[src/rtl/data_memory_arbiter.sv]
// data_memory_arbiter: shares one single-port data memory between two requesters (ACCESS/RESP pipeline).
// Optional build macro DMEM_ARB_FIXED_PRIORITY_EN selects fixed priority (port 0 wins ties) instead of round-robin.
`default_nettype none

module data_memory_arbiter (
  input  logic        clk,
  input  logic        reset,
  input  logic        req0,
  input  logic        req1,
  input  logic        we0,
  input  logic        we1,
  input  logic [15:0] addr0,
  input  logic [15:0] addr1,
  input  logic [15:0] wdata0,
  input  logic [15:0] wdata1,
  output logic        gnt0,
  output logic        gnt1,
  output logic        rvalid0,
  output logic        rvalid1,
  output logic [15:0] rdata0,
  output logic [15:0] rdata1,
  output logic [15:0] mem_address,
  output logic [15:0] mem_write_data,
  output logic        mem_write_enable,
  output logic        mem_read_enable,
  input  logic [15:0] mem_read_data
);

  typedef enum logic [1:0] {
    IDLE   = 2'd0,
    ACCESS = 2'd1,
    RESP   = 2'd2
  } state_t;

  state_t      state;
  logic        we_q;
  logic        port_q;
  logic [15:0] addr_q;
  logic [15:0] wdata_q;
  logic [15:0] rdata_q;
  logic        any_req;
  logic        winner;
  logic        in_access;
  logic        in_resp;

`ifdef DMEM_ARB_FIXED_PRIORITY_EN
  assign winner = ~req0;
`else
  logic last;

  // On a tie the port that did not win most recently goes next.
  assign winner = (req0 & req1) ? ~last : req1;
`endif

  assign any_req = req0 | req1;

  always_ff @(posedge clk) begin
    if (reset) begin
      state   <= IDLE;
      we_q    <= 1'b0;
      port_q  <= 1'b0;
      addr_q  <= 16'h0000;
      wdata_q <= 16'h0000;
      rdata_q <= 16'h0000;
`ifndef DMEM_ARB_FIXED_PRIORITY_EN
      last    <= 1'b1;
`endif
    end else begin
      case (state)
        IDLE, RESP: begin
          if (any_req) begin
            state   <= ACCESS;
            port_q  <= winner;
            we_q    <= winner ? we1 : we0;
            addr_q  <= winner ? addr1 : addr0;
            wdata_q <= winner ? wdata1 : wdata0;
`ifndef DMEM_ARB_FIXED_PRIORITY_EN
            last    <= winner;
`endif
          end else begin
            state <= IDLE;
          end
        end
        ACCESS: begin
          rdata_q <= we_q ? 16'h0000 : mem_read_data;
          state   <= RESP;
        end
        default: state <= IDLE;
      endcase
    end
  end

  assign in_access = (state == ACCESS);
  assign in_resp   = (state == RESP);

  assign gnt0    = in_access & ~port_q;
  assign gnt1    = in_access & port_q;
  assign rvalid0 = in_resp & ~port_q;
  assign rvalid1 = in_resp & port_q;
  assign rdata0  = rvalid0 ? rdata_q : 16'h0000;
  assign rdata1  = rvalid1 ? rdata_q : 16'h0000;

  // The write strobe is gated by reset so an access interrupted by reset never commits.
  assign mem_address      = in_access ? addr_q : 16'h0000;
  assign mem_write_data   = in_access ? wdata_q : 16'h0000;
  assign mem_write_enable = in_access & we_q & ~reset;
  assign mem_read_enable  = in_access & ~we_q;

endmodule

`default_nettype wire

[config.mk]
export PLATFORM = asap7
export DESIGN_NAME = data_memory_arbiter
export DESIGN_NICKNAME = d
export VERILOG_FILES = /design/src/rtl/data_memory_arbiter.sv
export SDC_FILE = /design/constraint.sdc
export NUM_CORES = 1
export LEC_CHECK = 0
export ABC_CLOCK_PERIOD_IN_PS = 230
export CORE_ASPECT_RATIO = 0.6
export CORE_UTILIZATION = 45
export CORNER = TC
export CTS_BUF_LIST = BUFx8_ASAP7_75t_R
export DETAILED_ROUTE_END_ITERATION = 6
export DONT_BUFFER_PORTS = 1
export GPL_ROUTABILITY_DRIVEN = 0
export MAX_ROUTING_LAYER = M5
export PLACE_DENSITY = 0.71
export REMOVE_ABC_BUFFERS = 1
export SLEW_MARGIN = 20
export SYNTH_ARGS = -nofsm -noshare
export SYNTH_HDL_FRONTEND = slang
export SYNTH_SLANG_ARGS = --single-unit
[constraint.sdc]
# times in ps, capacitances in fF
create_clock -name clk -period 230 [get_ports clk]
set_input_delay 11.5 -clock clk [delete_from_list [all_inputs] [get_ports clk]]
set_output_delay 11.5 -clock clk [all_outputs]
set_load 2 [all_outputs]
# ---- Yosys cells after proc, flatten, opt, wreduce, memory -nomap -nowiden
# Cells that the tools add are included.
dict set report classes {
  n_reduce_logical 3
  n_eq_ne 2
  bitwise_logic 13
  n_mux 11
}
# op count
set ops {}
lappend ops {{two-way mux 16 bit} 7}
lappend ops {{AND 1 bit} 8}
lappend ops {{inverter 1 bit} 4}
lappend ops {{one-hot mux 2 bit (2 select lines)} 1}
lappend ops {{two-way mux 1 bit} 3}
lappend ops {{equality test 2 x 1 -> 1 bit (second input constant)} 1}
lappend ops {{equality test 2 bit (second input constant)} 1}
lappend ops {{logical NOT 2 bit} 1}
lappend ops {{AND reduction 2 bit} 1}
lappend ops {{OR reduction 2 bit} 1}
lappend ops {{bitwise OR 1 bit} 1}
dict set report word_totals {
  in_bits 86
  ff_bits 53
}

# ---- Depth between registers and ports, before layout
dict set report logic_depth {
  ltp_word 3
  ltp_mapped 6
}

# ---- Least setup slack after synthesis
# Ideal clock, no wire load.
dict set report synth_timing {
  path_type {register -> register}
  start {reg state[0]}
  end {reg addr_q[0]}
  path_buffers 2
  required_ps 209.9
  t_arrival_ps 193.9
  slack_ps 16.0
  path_stages_with_launch 7
  path_cell_list {DFFHQNx1 > INVx3 > AO21x2 > BUFx6f > BUFx12f > NAND2x1 > OA211x2}
}
dict set report synth_between {
  elab_chain_len 3
  word_cells_on_any_way 4
  classes_between {eq/ne (1); reduce/logical (3)}
}
# item line_no
set synth_lines {}
lappend synth_lines {{start, declared} 35} ;# state_t state;
lappend synth_lines {{start signal, assigned} 59} ;# state <= IDLE;
lappend synth_lines {{start signal, assigned} 72} ;# state <= ACCESS;
lappend synth_lines {{start signal, assigned} 81} ;# state <= IDLE;
lappend synth_lines {{equality test 2 bit / logical NOT 2 bit (equally long branches)} 69} ;# case (state)
lappend synth_lines {{OR reduction 2 bit (*)} 69}
lappend synth_lines {{AND reduction 2 bit (no line) (*)} n/a}
lappend synth_lines {{end signal, assigned} 75} ;# addr_q <= winner ? addr1 : addr0;
lappend synth_lines {{end, declared} 38} ;# logic [15:0] addr_q;
# Every way passes the cells marked *; elsewhere a longest branch is shown, timed or not.
# A chain may end at the register's enable or synchronous reset.

# ---- Worst setup path after layout
dict set report layout_timing {
  start {reg state[0]}
  end {out rdata0[4]}
}
dict set report layout_between {
  elab_chain_len 3
}
# item line_no
set layout_lines {}
lappend layout_lines {{equality test 2 bit} 94} ;# assign in_resp = (state == RESP);
lappend layout_lines {{AND 1 bit} 98} ;# assign rvalid0 = in_resp & ~port_q;
lappend layout_lines {{two-way mux 16 bit} 100} ;# assign rdata0 = rvalid0 ? rdata_q : 16'h0000;
lappend layout_lines {{end, declared} 20} ;# output logic [15:0] rdata0,
# Every way passes these cells.

==> results.toml <==
[run_status]
outcome = "finished with violations"
violations = "setup timing"

[yosys]
ys_seq_elements = 53
syn_inst = 354
synth_area_per_cell_um2 = 0.121
yosysSeqAreaShare_pct = 36.1
ys_warn_count = 1
synth_cell_types = 17
synth_area_um2 = 42.8

[floorplanning]
die-area_um2 = 139
start_util_pct = 46.9
placementRows = 27
die_w_um = 14.6
core_area_um2 = 91.3
die_h_um = 9.56
ios = 156

[critical_path]
reg2reg_slack_ps = -14
endpoint = "rdata0[4]"
crit_type = "register to output port"
cp-startpoint = "state[0]"
rr_worst_depth = 7
regToRegStartpoint = "state[0]"
r2r_end = "wdata_q[12]"
worstPathArrival_ps = 233
crit_path_end_kind = "output port"
path_max_fanout = 8
crit_required_ps = 219
startpoint_type = "register"

[routing]
drt_iter0_drc = 112
viasPerCell = 7.10
totalWireLength_mm = 1.26
firstDrtPassIters = 3
drt-wirelength-per-cell_um = 2.37
postRouteAntennaNets = 0
vias = 3782
wl_m3_um = 553
wl_m2_um = 458
drcViolationCount = 0
routed-wl-m4_um = 153

[placed_design]
place.detailed.hpwl_um = 718
portBuffers = 0
dp.cells = 396
dp_slack_ps = 6.73

[layout]
fin_util_pct = 64.4
area_growth_pct = 37.5
num-fill-cells = 420
nets = 564
fin_cells = 533
drive_gt1_share_pct = 61.2
antennaDiodeCount = 0

[timing]
drv_slew = 0
min_period_over_period_pct = 106
fmax_mhz = 4090
fin_ws_ps = -14.7
tightest_slew_ps = 119
finClkSkew_ps = 3.21
period_needed_ps = 245
fin_tns_setup_ps = -798
rsz0062_at_grt = "yes"
relSlewSlack_pct = 62.8
hold_violations = 0
whs_ps = 6.75
setup_viol = 87

[clock_network]
cts_tree = "built"
cts_made_buffers = 5
root_buffer = "BUFx8"
htreeDepth = 2
clkSlewWorstSetupHoldPaths_ps = 20
cts_sinks = 53
insertion_delay_ps = 51
cts_buffer_depth = 2

[min_path]
min_from = "reset"
hold_path.class = "input port to register"

[pwr]
power.share.clock_pct = 24.3
pwr-share-seq_pct = 46.0
internal_power_uw = 501
p_comb_share_pct = 29.7
p_switching_uw = 218
p_leak_nw = 52.1
peakVddDrop_v = 0.00343
p_per_area_mw_per_mm2 = 12200
power.share.switching_pct = 30.3

[job]
drv_cap = 0

[grt]
grtUsageTotal_pct = 12.8
grt-ovfl-total = 0
grt_pass1_vias = 3440
grt_pass1_wl_mm = 1.73
grt_max_degree = 52
-- cell type report --
| cell class | instances | area (um^2) | share of cell area, % |
|---|---|---|---|
| multi-input cells | 262 | 26.9 | 45.6 |
| flip-flops and latches | 53 | 15.5 | 26.3 |
| repair buffers | 147 | 13.4 | 22.8 |
| well taps | 54 | 1.57 | 2.68 |
| clock buffers | 5 | 0.875 | 1.49 |
| inverters | 9 | 0.496 | 0.842 |
| clock inverters | 3 | 0.204 | 0.347 |
-- worst max-delay path, stage by stage, from the launching register on --
cell      delay (ps)
DFFHQNx1          64
INVx3             18
OR3x2             47
BUFx6f            33
NOR2x2            16
-- power groups by stage --
stage	sequential [mW]	clock (mW)	combinational, mW
3_5_place_dp	0.335	0	0.142
4_1_cts	0.328	0.175	0.181
5_1_grt	0.332	0.183	0.222
2_1_floorplan	0.335	0	0.121
3_3_place_gp	0.335	0	0.140
6_report	0.331	0.175	0.214
-- repair_timing --
| item | CTS | global route |
|---|---|---|
| endpoints found under the setup margin | 67 | 97 |
| pin swaps | 1 | 15 |
| endpoints found under the hold margin | 51 | 3 |
| gates resized for setup | 47 | 49 |
| setup buffers | 3 | 10 |
| cloned | 3 | 9 |
| hold buffers | 101 | 3 |
-- cells in the mapped netlist --
cell type	count	area, um^2
OA21x2	17	1.74
NOR2x1	81	7.09
AO21x1	36	3.15
INVx3	1	0.0729
AO22x1	1	0.131
BUFx2	19	1.39
OR3x1	4	0.350
NAND2x1	34	2.97
BUFx3	8	0.700
AO21x2	1	0.102
AND3x1	20	1.75
INVx1	8	0.350
OA211x2	33	3.85
AND2x2	35	3.06
BUFx6f	1	0.146
BUFx12f	2	0.525
DFFHQNx1	53	15.5
-- cell usage in the layout, fill, tap and decap left out --
master	n
INVx2	3
AND2x2	35
INVx3	3
BUFx10	2
AND3x1	19
AO22x1	1
INVx4	1
AO21x2	1
BUFx12f	6
NAND2x2	1
NOR2x2	44
BUFx2	104
OR3x2	2
OA211x2	33
BUFx4	1
NAND2x1	33
INVx1	5
AND3x2	1
BUFx6f	13
NOR2x1	37
BUFx8	5
DFFHQNx1	53
AO21x1	36
BUFx3	21
OA21x2	17
OR3x1	2
-- worst min path at each step --
| stage | slack, ps | cells past startpoint | to |
|---|---|---|---|
| after floorplan | 9 | 1 | state[0] |
| after global placement | 10 | 1 | state[0] |
| after detailed placement | 9 | 1 | state[0] |
| after CTS | -1 | 3 | rdata_q[6] |
| after global routing | 6 | 4 | state[0] |
| final | 7 | 4 | state[0] |
-- logic make-up after synthesis --
group,after synthesis,share of synthesized area (%)
AOI/OAI and AO/OA,88,20.9
buffers and inverters,39,7.42
DFF,53,36.1
and+or+nand+nor,174,35.5
-- sequential cells by signal (all words and copies together), names as in the netlist --
signal,flops
we_q,1
rdata_q,16
addr_q,16
last,1
port_q,1
wdata_q,16
state,2
-- through the flow --
step / instance area [um^2] / total power, mW
2_1_floorplan: 40.1 / 0.455
3_3_place_gp: 43.6 / 0.476
3_5_place_dp: 43.6 / 0.477
4_1_cts: 54.8 / 0.684
5_1_grt: 58.9 / 0.737
6_report: 58.9 / 0.719
-- layer usage --
layer / vias to the layer above / global-route usage (%) / share of wire, %
M1: 1416 / - / -
M2: 1948 / 22.1 / 36
M3: 318 / 17.9 / 44
M4: 100 / 3.58 / 12
M5: 0 / 4.70 / 7.8
M6: 0 / - / 0
M7: - / - / 0
Power figures use the tool's default switching activity.
